==> src/rtl/wb_arbiter.sv <==
`default_nettype none
// ============================================================================
//  Module      : wb_arbiter
//  Description : Shares the single register-file write port between the
//                writeback stage and a multi-cycle unit (MDU). MDU results
//                are queued in a 2-entry FIFO. Pipe writes have priority,
//                and a starvation counter briefly stalls the pipe so that a
//                queued MDU result can drain.
//  Revision    : 1.0 - initial release
// ============================================================================
module wb_arbiter #(
    parameter int STARVE_LIMIT = 4
) (
    input  logic        clk,
    input  logic        rst,
    input  logic        pipe_v,
    input  logic [4:0]  pipe_addr,
    input  logic [31:0] pipe_data,
    output logic        pipe_stall,
    input  logic        mdu_v,
    input  logic [4:0]  mdu_addr,
    input  logic [31:0] mdu_data,
    output logic        mdu_r,
    output logic        rf_we,
    output logic [4:0]  rf_addr,
    output logic [31:0] rf_data
);

    // Counter wide enough to hold STARVE_LIMIT itself.
    localparam int             SW           = (STARVE_LIMIT < 1) ? 1 : $clog2(STARVE_LIMIT + 1);
    localparam logic [SW-1:0]  c_starve_max = SW'(STARVE_LIMIT);

    // FIFO state: two entries, 1-bit pointers that wrap naturally.
    logic [1:0]  r_count;
    logic        r_wptr;
    logic        r_rptr;
    logic [4:0]  r_mem_addr [0:1];
    logic [31:0] r_mem_data [0:1];

    logic [SW-1:0] r_starve;
    logic          r_stall;
    logic          r_we;
    logic [4:0]    r_addr;
    logic [31:0]   r_data;

    logic          w_pipe_req;
    logic          w_nonempty;
    logic          w_push;
    logic          w_pop;
    logic [4:0]    w_head_addr;
    logic [31:0]   w_head_data;
    logic [SW-1:0] w_starve_inc;

    // A zero destination is a store/branch: it never claims the write port.
    assign w_pipe_req   = pipe_v & (pipe_addr != 5'd0);
    assign w_nonempty   = (r_count != 2'd0);
    assign mdu_r        = (r_count < 2'd2);
    assign w_push       = mdu_v & mdu_r;
    // Pop is evaluated on the registered count, so a fresh push is never
    // popped in the same cycle (no bypass path).
    assign w_pop        = ~w_pipe_req & w_nonempty;
    assign w_head_addr  = r_mem_addr[r_rptr];
    assign w_head_data  = r_mem_data[r_rptr];
    assign w_starve_inc = r_starve + 1'b1;

    assign pipe_stall = r_stall;
    assign rf_we      = r_we;
    assign rf_addr    = r_addr;
    assign rf_data    = r_data;

    // FIFO storage: contents need no reset, occupancy is tracked by r_count.
    always_ff @(posedge clk) begin
        if (w_push) begin
            r_mem_addr[r_wptr] <= mdu_addr;
            r_mem_data[r_wptr] <= mdu_data;
        end
    end

    // FIFO pointers and occupancy count.
    always_ff @(posedge clk or posedge rst) begin
        if (rst) begin
            r_count <= 2'd0;
            r_wptr  <= 1'b0;
            r_rptr  <= 1'b0;
        end else begin
            if (w_push) r_wptr <= ~r_wptr;
            if (w_pop)  r_rptr <= ~r_rptr;
            case ({w_push, w_pop})
                2'b10:   r_count <= r_count + 2'd1;
                2'b01:   r_count <= r_count - 2'd1;
                default: r_count <= r_count;
            endcase
        end
    end

    // Starvation tracking: a one-cycle stall pulse once the head has waited
    // STARVE_LIMIT cycles behind pipe traffic.
    always_ff @(posedge clk or posedge rst) begin
        if (rst) begin
            r_starve <= '0;
            r_stall  <= 1'b0;
        end else if (!w_nonempty || w_pop) begin
            r_starve <= '0;
            r_stall  <= 1'b0;
        end else if (w_starve_inc == c_starve_max) begin
            r_starve <= '0;
            r_stall  <= 1'b1;
        end else begin
            r_starve <= w_starve_inc;
            r_stall  <= 1'b0;
        end
    end

    // Registered write port: pipe first, then FIFO head; address/data hold
    // whenever nothing is written (including a discarded zero-address pop).
    always_ff @(posedge clk or posedge rst) begin
        if (rst) begin
            r_we   <= 1'b0;
            r_addr <= 5'd0;
            r_data <= 32'd0;
        end else if (w_pipe_req) begin
            r_we   <= 1'b1;
            r_addr <= pipe_addr;
            r_data <= pipe_data;
        end else if (w_pop && (w_head_addr != 5'd0)) begin
            r_we   <= 1'b1;
            r_addr <= w_head_addr;
            r_data <= w_head_data;
        end else begin
            r_we   <= 1'b0;
        end
    end

endmodule
`default_nettype wire

==> config.mk <==
export PLATFORM = asap7
export DESIGN_NAME = wb_arbiter
export DESIGN_NICKNAME = d
export VERILOG_FILES = /design/src/rtl/wb_arbiter.sv
export SDC_FILE = /design/constraint.sdc
export NUM_CORES = 1
export LEC_CHECK = 0
export BUFFER_PORTS_ARGS = -buffer_cell BUFx2_ASAP7_75t_R
export CAP_MARGIN = 40
export CORE_ASPECT_RATIO = 0.8
export CORE_UTILIZATION = 61
export CORNER = TC
export DETAILED_ROUTE_END_ITERATION = 8
export GPL_ROUTABILITY_DRIVEN = 0
export PLACE_DENSITY_LB_ADDON = 0.15
export SLEW_MARGIN = 5
export SYNTH_ARGS = -nofsm -noshare
export SYNTH_HDL_FRONTEND = slang
export SYNTH_SLANG_ARGS = --single-unit
export TNS_END_PERCENT = 100
==> constraint.sdc <==
# times in ps, capacitances in fF
create_clock -name clk -period 495 [get_ports clk]
set_input_delay 49.5 -clock clk [delete_from_list [all_inputs] [get_ports clk]]
set_output_delay 49.5 -clock clk [all_outputs]
set_load 10 [all_outputs]
==> results by group, run 1 <==
Run status
  – Outcome: complete, no violations

Yosys
  – Async SR Flop Fraction: 38.3%
  – Yosys warnings: 1
  – Area leader, netlist: DFFHQNx1
  – Netlist Area Pre-Place: 82.2 µm²
  – Avg Synthesized Cell Area: about 0.14 µm²
  – Most frequent cell after synthesis: AO21x1
  – XOR/XNOR Fraction of Synth Area: 0.585%
  – Sequential cell area fraction in the yosys report: between 40% and 50%
  – Top cell type's share of synthesized area: 26.2%
  – Compound-gate portion of the synthesized area: 25.3%
  – Ranking of synthesized cells by area: DFFHQNx1 26%, DFFASRHQNx1 21%, AOI21x1 9.4%
  – Post-synth top cells: 84 x AO21x1, 78 x NOR2x1, 74 x DFFHQNx1
  – FF+latch count, synth: 120
  – Synth cell types: 28
  – Syn Inst Count: 605
  – Simple-Gate Fraction of Synth Area: 17.6%
  – Ys flop type: DFFHQNx1
  – Combinational family with the most area after synthesis: compound AO/OA/AOI/OAI gates
  – Adder and majority gate portion of the synthesized area: 0%

Global routing
  – Vias in the first global route: 5652
  – GRT overflow: 0
  – First-pass GRT wire length: between 2 and 3 mm
  – Global-route usage over all layers: roughly 11%
  – Pin count of the biggest net entering global routing: 59

Route
  – Routed WL per cell: 1.79 µm
  – Routed Antenna Nets: 0
  – DRT Pass-1 Iters: 4
  – Final WL: about 1.6 mm
  – DRC violations left: 0
  – Routed via count: between 6000 and 7000
  – Vias/cell: 6.62
  – Initial DRC count: 174

Die
  – Core ar.: 132 µm²
  – Row cnt: 38
  – Initial Util: 62.1%
  – Die Wd: roughly 15 µm
  – DIE AREA: 185 µm²
  – I/O Pins: 118
  – Die height: 12.4 µm

Setup path
  – R2r startpoint: r_rptr$_DFFE_PP0P_
  – Data arrival time of the worst path: 416 ps
  – Worst setup path startpoint: r_rptr$_DFFE_PP0P_
  – CP Class: reg -> reg
  – Startpoint Class: register
  – Worst R2R End: rf_addr[0]$_DFFE_PP0P_
  – R2R cell count: 6
  – Worst reg2reg setup slack: 141 ps
  – Critical Path RT: 557 ps
  – Worst-path fanout max: 38
  – Crit path to: rf_addr[0]$_DFFE_PP0P_
  – CP Capture Type: register

Clock tree
  – Clock sinks: 120
  – PostCTS Resize Cnt: 0
  – Register clock-pin slew on the reported worst setup and hold paths: roughly 14 ps
  – Skew-Pair Late Insertion Delay: 82 ps
  – CTS tree: done
  – Htree depth: 4
  – Postcts setup bufs: 0
  – Cts bufs inserted: 17
  – Hold bufs inserted after CTS: between 60 and 70
  – CTS root buf: BUFx4
  – CTS max path bufs: 2

STA
  – Final hold viol count: 0
  – Max_slew headroom: 37.0%
  – Hold Slack: 5.50 ps
  – Fmax: 2830 MHz
  – Fin crit period: 354 ps
  – Setup WS post-layout: 141 ps
  – Max-slew violation count: 0
  – Clk_skew: 5.06 ps
  – TNS Setup: 0 ps
  – Slew @ Worst Pin: 202 ps
  – Unrepaired setup endpoints after global routing: no
  – Fin crit share: a little under three quarters
  – Final setup viols: 0

Place
  – Placed cells: 807
  – Minimum setup slack after placement: approximately 130 ps
  – IO buf count: 117
  – Hpwl dp: around 1.1 mm
  – DP Area: 91.7 µm²

Final layout
  – Core Util, Final: 77.2%
  – Non-Filler Instances: slightly above 900
  – Post-layout nets: 898
  – Ant. Diodes: 0
  – Share of layout cells above drive strength 1: ~34%
  – Area grow syn2layout: 24.3%
  – Post-route cell area: 102 µm²

Power and ir drop
  – Pwr/cell area: 17400 mW/mm²
  – Lkg Pwr: 75.1 nW
  – Worst VDD drop: roughly 5.2 mV
  – Total power: between 1.5 and 2 mW

Min path
  – Worst min path class: in -> reg

Run
  – Max cap viols: 0
flip-flops by register name, indices dropped and copies added (netlist names):
signal      count
rf_we           1
r_mem_addr     10
r_starve        3
r_count         2
rf_data        32
rf_addr         5
pipe_stall      1
r_mem_data     64
r_wptr          1
r_rptr          1
layer usage:
metal	track usage (%)	up-vias	wire length [µm]
M7	0	-	0
M3	20.2	375	745
M1	-	2373	-
M6	0	0	0
M2	27.1	3183	642
M4	3.77	78	174
M5	3.50	0	65
layout by cell type (no fill, tap or decap), types with 8 or more instances in the layout:
cell type and n:
BUFx3 9, AO21x1 84, AND2x2 8, INVx1 72
BUFx10 20, DFFHQNx1 74, DFFASRHQNx1 46, NOR2x1 78
TIEHIx1 46, BUFx2 192, NAND2x1 37, AND3x1 38
AOI21x1 66, OA211x2 32
how the worst min path moves through the flow:
stage,cells past startpoint,slack [ps],end,from
after floorplan,1,55,rf_addr[4]$_DFFE_PP0P_,rf_addr[4]$_DFFE_PP0P_
after global placement,1,60,rf_addr[4]$_DFFE_PP0P_,rf_addr[4]$_DFFE_PP0P_
after detailed placement,1,61,rf_addr[4]$_DFFE_PP0P_,rf_addr[4]$_DFFE_PP0P_
after CTS,3,5,r_mem_data[1][30]$_DFFE_PP_,mdu_data[30]
after global routing,3,2,r_mem_data[0][5]$_DFFE_PP_,mdu_data[5]
final,4,6,rf_data[28]$_DFFE_PP0P_,pipe_data[28]
report_power, final:
group	internal (mW)	total (mW)	switching (mW)
registers	0.538	0.650	0.112
logic	0.328	0.825	0.497
clock network	0.198	0.307	0.109
logic make-up after synthesis:
family | count (synthesis)
xor+xnor | 3
simple gates | 164
compound gates | 197
buf+inv | 120
flops | 120
other cells | 1
final cells by class:
cell class / count / area, µm²
Timing Repair Buffer: 197 / 14.9
Sequential cell: 120 / 39.0
Inverter: 74 / 3.27
Tie cell: 46 / 2.01
Multi-Input combinational cell: 364 / 35.7
Tap cell: 76 / 2.22
Clock inverter: 1 / 0.0729
Fill cell: 673 / 30.2
Clock buffer: 30 / 4.97
critical path: stages (launching register included):
cell and delay (ps):
DFFASRHQNx1 84, AND2x2 37, AO32x1 31, AO32x1 35, NAND2x1 14, BUFx3 72
OA21x2 45
No activity file was read; power rests on OpenSTA's default activity.
==> run 2, diff against run 1 <==
--- a/config.mk
+++ b/config.mk
@@ -8,7 +8,7 @@
 export BUFFER_PORTS_ARGS = -buffer_cell BUFx2_ASAP7_75t_R
 export CAP_MARGIN = 40
 export CORE_ASPECT_RATIO = 0.8
-export CORE_UTILIZATION = 61
+export CORE_UTILIZATION = 56
 export CORNER = TC
 export DETAILED_ROUTE_END_ITERATION = 8
 export GPL_ROUTABILITY_DRIVEN = 0
==> constraint.sdc (replaced) <==
# times in ps, capacitances in fF
create_clock -name clk -period 370 [get_ports clk]
set_input_delay 37 -clock clk [delete_from_list [all_inputs] [get_ports clk]]
set_output_delay 37 -clock clk [all_outputs]
set_load 10 [all_outputs]
==> results by group, run 2 (same netlist as run 1, synthesis figures left out) <==
Die
  – Core ar.: 142 µm² (was 132 µm²)
  – DIE AREA: 200 µm² (was 185 µm²)
  – Die Wd: 15.5 µm (was 15.0 µm)
  – Initial Util: 57.8% (was 62.1%)
  – Row cnt: 39 (was 38)
  – Die height: 12.8 µm (was 12.4 µm)
  – I/O Pins: 118 (unchanged)

Final layout
  – Post-layout nets: 972 (was 898)
  – Most flop-heavy register: r_mem_data (unchanged)
  – Most frequent cells in the layout: 262 x BUFx2, 84 x AO21x1, 78 x NOR2x1, 74 x DFFHQNx1, 72 x INVx1 (was 192 x BUFx2, 84 x AO21x1, 78 x NOR2x1, 74 x DFFHQNx1, 72 x INVx1)
  – Commonest non-fill, non-tap cell in the layout: BUFx2 (unchanged)
  – Max FFs per register: 64 (unchanged)
  – Share of layout cells above drive strength 1: 39.1% (was 33.7%)
  – Non-Filler Instances: 985 (was 908)
  – Post-route cell area: 107 µm² (was 102 µm²)
  – Area grow syn2layout: 30.7% (was 24.3%)
  – Ant. Diodes: 0 (unchanged)

Setup path
  – CP Class: reg -> reg (unchanged)
  – Critical Path RT: 432 ps (was 557 ps)
  – Worst-path fanout max: 37 (was 38)
  – Startpoint Class: register (unchanged)
  – Data arrival time of the worst path: 398 ps (was 416 ps)
  – CP Capture Type: register (unchanged)

Route
  – Final WL: 1.74 mm (was 1.63 mm)
  – WL M2: 676 µm (was 642 µm)
  – Initial DRC count: 166 (was 174)
  – Routed WL per cell: 1.76 µm (was 1.79 µm)
  – DRC violations left: 0 (unchanged)
  – M3 routed WL: 818 µm (was 745 µm)
  – Routed Antenna Nets: 0 (unchanged)
  – Vias/cell: 6.51 (was 6.62)
  – WL M4: 167 µm (was 174 µm)
  – Routed via count: 6412 (was 6009)
  – DRT Pass-1 Iters: 3 (was 4)

Global routing
  – GRT overflow: 0 (unchanged)
  – First-pass GRT wire length: 2.87 mm (was 2.66 mm)
  – Global-route usage over all layers: 11.0% (about the same)
  – Pin count of the biggest net entering global routing: 59 (unchanged)
  – Vias in the first global route: 6093 (was 5652)

STA
  – Max-slew violation count: 0 (unchanged)
  – Final hold viol count: 6 (was 0)
  – Slew @ Worst Pin: 210 ps (was 202 ps)
  – Fin crit share: 90.7% (was 71.4%)
  – Fmax: 2980 MHz (was 2830 MHz)
  – Setup WS post-layout: 34.3 ps (was 141 ps)
  – Clk_skew: 4.31 ps (was 5.06 ps)
  – Fin crit period: 336 ps (was 354 ps)
  – Hold Slack: -0.508 ps (was 5.50 ps)
  – TNS Setup: 0 ps (unchanged)
  – Max_slew headroom: 34.4% (was 37.0%)
  – Unrepaired setup endpoints after global routing: no (unchanged)
  – Final setup viols: 0 (unchanged)

Place
  – DP Area: 92.4 µm² (was 91.7 µm²)
  – Minimum setup slack after placement: 45.1 ps (was 131 ps)
  – IO buf count: 117 (unchanged)
  – Hpwl dp: 1.13 mm (was 1.12 mm)
  – Placed cells: 813 (was 807)

Clock tree
  – CTS tree: done (unchanged)
  – Htree depth: 4 (unchanged)
  – PostCTS Resize Cnt: 0 (unchanged)
  – Skew-Pair Late Insertion Delay: 82 ps (about the same)
  – Register clock-pin slew on the reported worst setup and hold paths: 14 ps (about the same)
  – CTS max path bufs: 2 (unchanged)
  – CTS root buf: BUFx4 (unchanged)
  – Clock sinks: 120 (unchanged)
  – Cts bufs inserted: 17 (unchanged)

Power and ir drop
  – Pwr/cell area: 22200 mW/mm² (was 17400 mW/mm²)
  – Total power: 2.39 mW (was 1.78 mW)
  – Worst VDD drop: 7.34 mV (was 5.18 mV)
  – Lkg Pwr: 79.7 nW (was 75.1 nW)

Run status
  – Failing checks: hold timing
  – Outcome: finished with violations (was complete, no violations)

Min path
  – Worst min path class: in -> async (was in -> reg)

Run
  – Max cap viols: 0 (unchanged)
==> run 2: final cells by class <==
| type | count | area (µm²) |
|---|---|---|
| clock inverter | 1 | 0.0729 |
| clock buffer | 31 | 4.86 |
| sequential | 120 | 39.0 |
| fill | 731 | 34.7 |
| multi-input combinational | 364 | 35.7 |
| timing repair buffer | 271 | 20.3 |
| tie | 46 | 2.01 |
| tap | 78 | 2.27 |
| inverter | 74 | 3.27 |
==> run 2: what timing repair did <==
action	4_1_cts	5_1_grt
setup buffers	0	0
hold buffers	140	0
hold endpoints to repair	108	0
==> run 2: worst paths after layout <==
check	endpoint	cells past startpoint	slack (ps)	from
max reg2reg	rf_addr[3]$_DFFE_PP0P_	6	34	r_rptr$_DFFE_PP0P_
min in group clk	rf_addr[1]$_DFFE_PP0P_	4	9	pipe_v
min	rf_data[26]$_DFFE_PP0P_	2	-0.5	rst
max	rf_addr[3]$_DFFE_PP0P_	6	34	r_rptr$_DFFE_PP0P_
min reg2reg	rf_addr[4]$_DFFE_PP0P_	1	59	rf_addr[4]$_DFFE_PP0P_
max in group asynchronous	r_starve[0]$_DFF_PP0_	2	315	rst
==> run 2: critical path, stage by stage (launching register included) <==
cell and delay, ps:
DFFASRHQNx1 84, INVx2 50, AO32x1 37, AO32x1 30, BUFx3 56, AO21x1 32
OA21x2 22
==> run 2: metrics by stage <==
| stage | hold WS, ps | util, % |
|---|---|---|
| 3_5_place_dp | 58.6 | 65.0 |
| 5_1_grt | 4.55 | 75.6 |
| 4_1_cts | 1.96 | 75.6 |
| 3_3_place_gp | 57.2 | 65.0 |
| 6_report | -0.508 | 75.6 |
| 2_1_floorplan | 45.1 | - |
==> run 2: report_power, final <==
part | switching (mW) | leakage (nW) | internal [mW]
logic | 0.675 | 47.7 | 0.447
registers | 0.146 | 25.2 | 0.720
clock network | 0.149 | 6.83 | 0.252
total | 0.971 | 79.7 | 1.42
==> run 2: metal layers <==
| layer | vias up | GRT usage, % | share of wire (%) |
|---|---|---|---|
| M5 | 0 | 3.82 | 4.1 |
| M3 | 383 | 21.1 | 47 |
| M2 | 3432 | 25.7 | 39 |
| M4 | 75 | 3.73 | 9.6 |
| M7 | - | 0 | 0 |
| M1 | 2522 | - | - |
| M6 | 0 | 0 | 0 |
==> run 3, diff against run 2 <==
--- a/config.mk
+++ b/config.mk
@@ -12,7 +12,7 @@
 export CORNER = TC
 export DETAILED_ROUTE_END_ITERATION = 8
 export GPL_ROUTABILITY_DRIVEN = 0
-export PLACE_DENSITY_LB_ADDON = 0.15
+export PLACE_DENSITY = 0.81
 export SLEW_MARGIN = 5
 export SYNTH_ARGS = -nofsm -noshare
 export SYNTH_HDL_FRONTEND = slang
==> results by group, run 3 (same netlist as run 1, synthesis figures left out) <==
Run status
  – Outcome: complete, no violations (was finished with violations)

Final layout
  – FF+latch area: 39.0 µm² (unchanged)
  – Area grow syn2layout: 31.7% (was 30.7%)
  – Filler instances: 657 (was 731)
  – Post-layout nets: 972 (unchanged)
  – Most frequent cells in the layout: 259 x BUFx2, 84 x AO21x1, 78 x NOR2x1, 74 x DFFHQNx1, 72 x INVx1 (was 262 x BUFx2, 84 x AO21x1, 78 x NOR2x1, 74 x DFFHQNx1, 72 x INVx1)
  – Share of layout cells above drive strength 1: 39.1% (unchanged)
  – Core Util, Final: 76.1% (was 75.6%)
  – Commonest non-fill, non-tap cell in the layout: BUFx2 (unchanged)
  – Most flop-heavy register: r_mem_data (unchanged)
  – Max FFs per register: 64 (unchanged)
  – Non-Filler Instances: 985 (unchanged)
  – Ant. Diodes: 0 (unchanged)
  – Area of the multi-input gates: 35.7 µm² (unchanged)

Route
  – DRC violations left: 0 (unchanged)
  – Vias/cell: 6.46 (was 6.51)
  – Routed Antenna Nets: 0 (unchanged)
  – DRT Pass-1 Iters: 4 (was 3)
  – Routed via count: 6360 (was 6412)
  – Initial DRC count: 171 (was 166)
  – Routed WL per cell: 1.79 µm (was 1.76 µm)
  – Final WL: 1.76 mm (was 1.74 mm)

STA
  – Fmax: 3190 MHz (was 2980 MHz)
  – Unrepaired setup endpoints after global routing: no (unchanged)
  – Max-slew violation count: 0 (unchanged)
  – Fin crit share: 84.6% (was 90.7%)
  – Fin crit period: 313 ps (was 336 ps)
  – TNS Setup: 0 ps (unchanged)
  – Final hold viol count: 0 (was 6)
  – Final setup viols: 0 (unchanged)
  – Slew @ Worst Pin: 210 ps (about the same)
  – Clk_skew: 5.37 ps (was 4.31 ps)
  – Max_slew headroom: 34.4% (about the same)

Setup path
  – Worst-path fanout max: 37 (unchanged)
  – Critical Path RT: 433 ps (was 432 ps)
  – Startpoint Class: register (unchanged)
  – CP Capture Type: register (unchanged)
  – Data arrival time of the worst path: 376 ps (was 398 ps)
  – CP Class: reg -> reg (unchanged)
  – Worst reg2reg setup slack: 57 ps (was 34 ps)

Die
  – Initial Util: 57.8% (unchanged)
  – DIE AREA: 200 µm² (unchanged)
  – Row cnt: 39 (unchanged)
  – Die Wd: 15.5 µm (unchanged)
  – Core ar.: 142 µm² (unchanged)
  – I/O Pins: 118 (unchanged)
  – Die height: 12.8 µm (unchanged)

Clock tree
  – Skew-Pair Late Insertion Delay: 83 ps (was 82 ps)
  – CTS tree: done (unchanged)
  – Clock sinks: 120 (unchanged)
  – CTS root buf: BUFx4 (unchanged)
  – Hold bufs inserted after CTS: 140 (unchanged)
  – Htree depth: 4 (unchanged)
  – CTS max path bufs: 2 (unchanged)
  – PostCTS Resize Cnt: 0 (unchanged)
  – Postcts setup bufs: 0 (unchanged)
  – Register clock-pin slew on the reported worst setup and hold paths: 14 ps (about the same)
  – Cts bufs inserted: 17 (unchanged)

Power and ir drop
  – Psw: 0.978 mW (was 0.971 mW)
  – Sw Ratio: 40.0% (was 40.6%)
  – Clock network fraction of total power: 18.8% (was 16.8%)
  – Lkg Pwr: 81.0 nW (was 79.7 nW)
  – Worst VDD drop: 8.05 mV (was 7.34 mV)
  – Internal Power: 1.47 mW (was 1.42 mW)
  – Pwr/cell area: 22600 mW/mm² (was 22200 mW/mm²)
  – Seq pwr share: 35.8% (was 36.3%)
  – Gate power share: 45.4% (was 46.9%)

Global routing
  – GRT overflow: 0 (unchanged)
  – Pin count of the biggest net entering global routing: 53 (was 59)
  – Global-route usage over all layers: 11.3% (was 11.0%)
  – Vias in the first global route: 6088 (was 6093)
  – First-pass GRT wire length: 2.92 mm (was 2.87 mm)

Run
  – Max cap viols: 0 (unchanged)

Place
  – IO buf count: 117 (unchanged)
  – Placed cells: 813 (unchanged)
  – Hpwl dp: 1.11 mm (was 1.13 mm)

Min path
  – Worst min path class: in -> async (unchanged)
-- run 3: changes by cell type in the layout (fill, tap and decap cells not counted), sizes merged --
cell  previous run  this run
INV             75        77
BUF            302       300
-- run 3: critical path: stages (launching register included) --
cell and delay (ps):
DFFASRHQNx1 85, INVx2 34, AO32x1 32, AO32x1 30, BUFx3 56, AO21x1 32
OA21x2 22
-- run 3: path summary, 6_finish.rpt --
kind,start,endpoint,cells after the start
min in group clk,pipe_addr[0],rf_addr[0]$_DFFE_PP0P_,4
hold reg to reg,rf_addr[4]$_DFFE_PP0P_,rf_addr[4]$_DFFE_PP0P_,1
setup reg to reg,r_rptr$_DFFE_PP0P_,rf_addr[2]$_DFFE_PP0P_,6
hold / removal,rst,rf_data[26]$_DFFE_PP0P_,2
setup / recovery,r_rptr$_DFFE_PP0P_,rf_addr[2]$_DFFE_PP0P_,6
max in group asynchronous,rst,rf_data[15]$_DFFE_PP0P_,2
-- run 3: per-stage QoR --
stage               area (µm²)  hold slack (ps)  power [mW]  setup slack [ps]
finish                     108            0.226        2.45              56.9
global route               108             3.08        2.52              46.5
CTS                        108            0.697        2.44              59.3
detailed placement        92.3             59.1        1.96              59.5
global placement          92.3             56.6        1.94              65.8
floorplan                 84.2             45.1        1.84              57.1
-- run 3: routing by layer --
layer | part of all wire [%] | up-vias | global-route usage (%) | wire length, µm
M7 | 0 | - | 0 | 0
M6 | 0 | 0 | 0 | 0
M5 | 3.1 | 0 | 2.87 | 55
M4 | 12 | 57 | 4.48 | 204
M3 | 48 | 459 | 21.6 | 839
M2 | 38 | 3322 | 26.6 | 662
M1 | - | 2522 | - | -
-- run 3: final cells by class --
class                   instances  share of cell area [%]
multi-input cells             364                    33.0
inverters                      74                    3.02
tie cells                      46                    1.86
repair buffers                271                    18.7
flip-flops and latches        120                    36.0
well taps                      78                    2.10
clock inverters                 3                   0.216
clock buffers                  29                    5.08
-- run 3: power by group through the flow --
| stage | Sequential [mW] | Clock [mW] | Combinational (mW) |
|---|---|---|---|
| final | 0.875 | 0.459 | 1.11 |
| after detailed placement | 0.880 | 0 | 1.08 |
| after floorplan | 0.859 | 0 | 0.981 |
| after global routing | 0.887 | 0.473 | 1.16 |
| after CTS | 0.872 | 0.460 | 1.11 |
| after global placement | 0.878 | 0 | 1.06 |
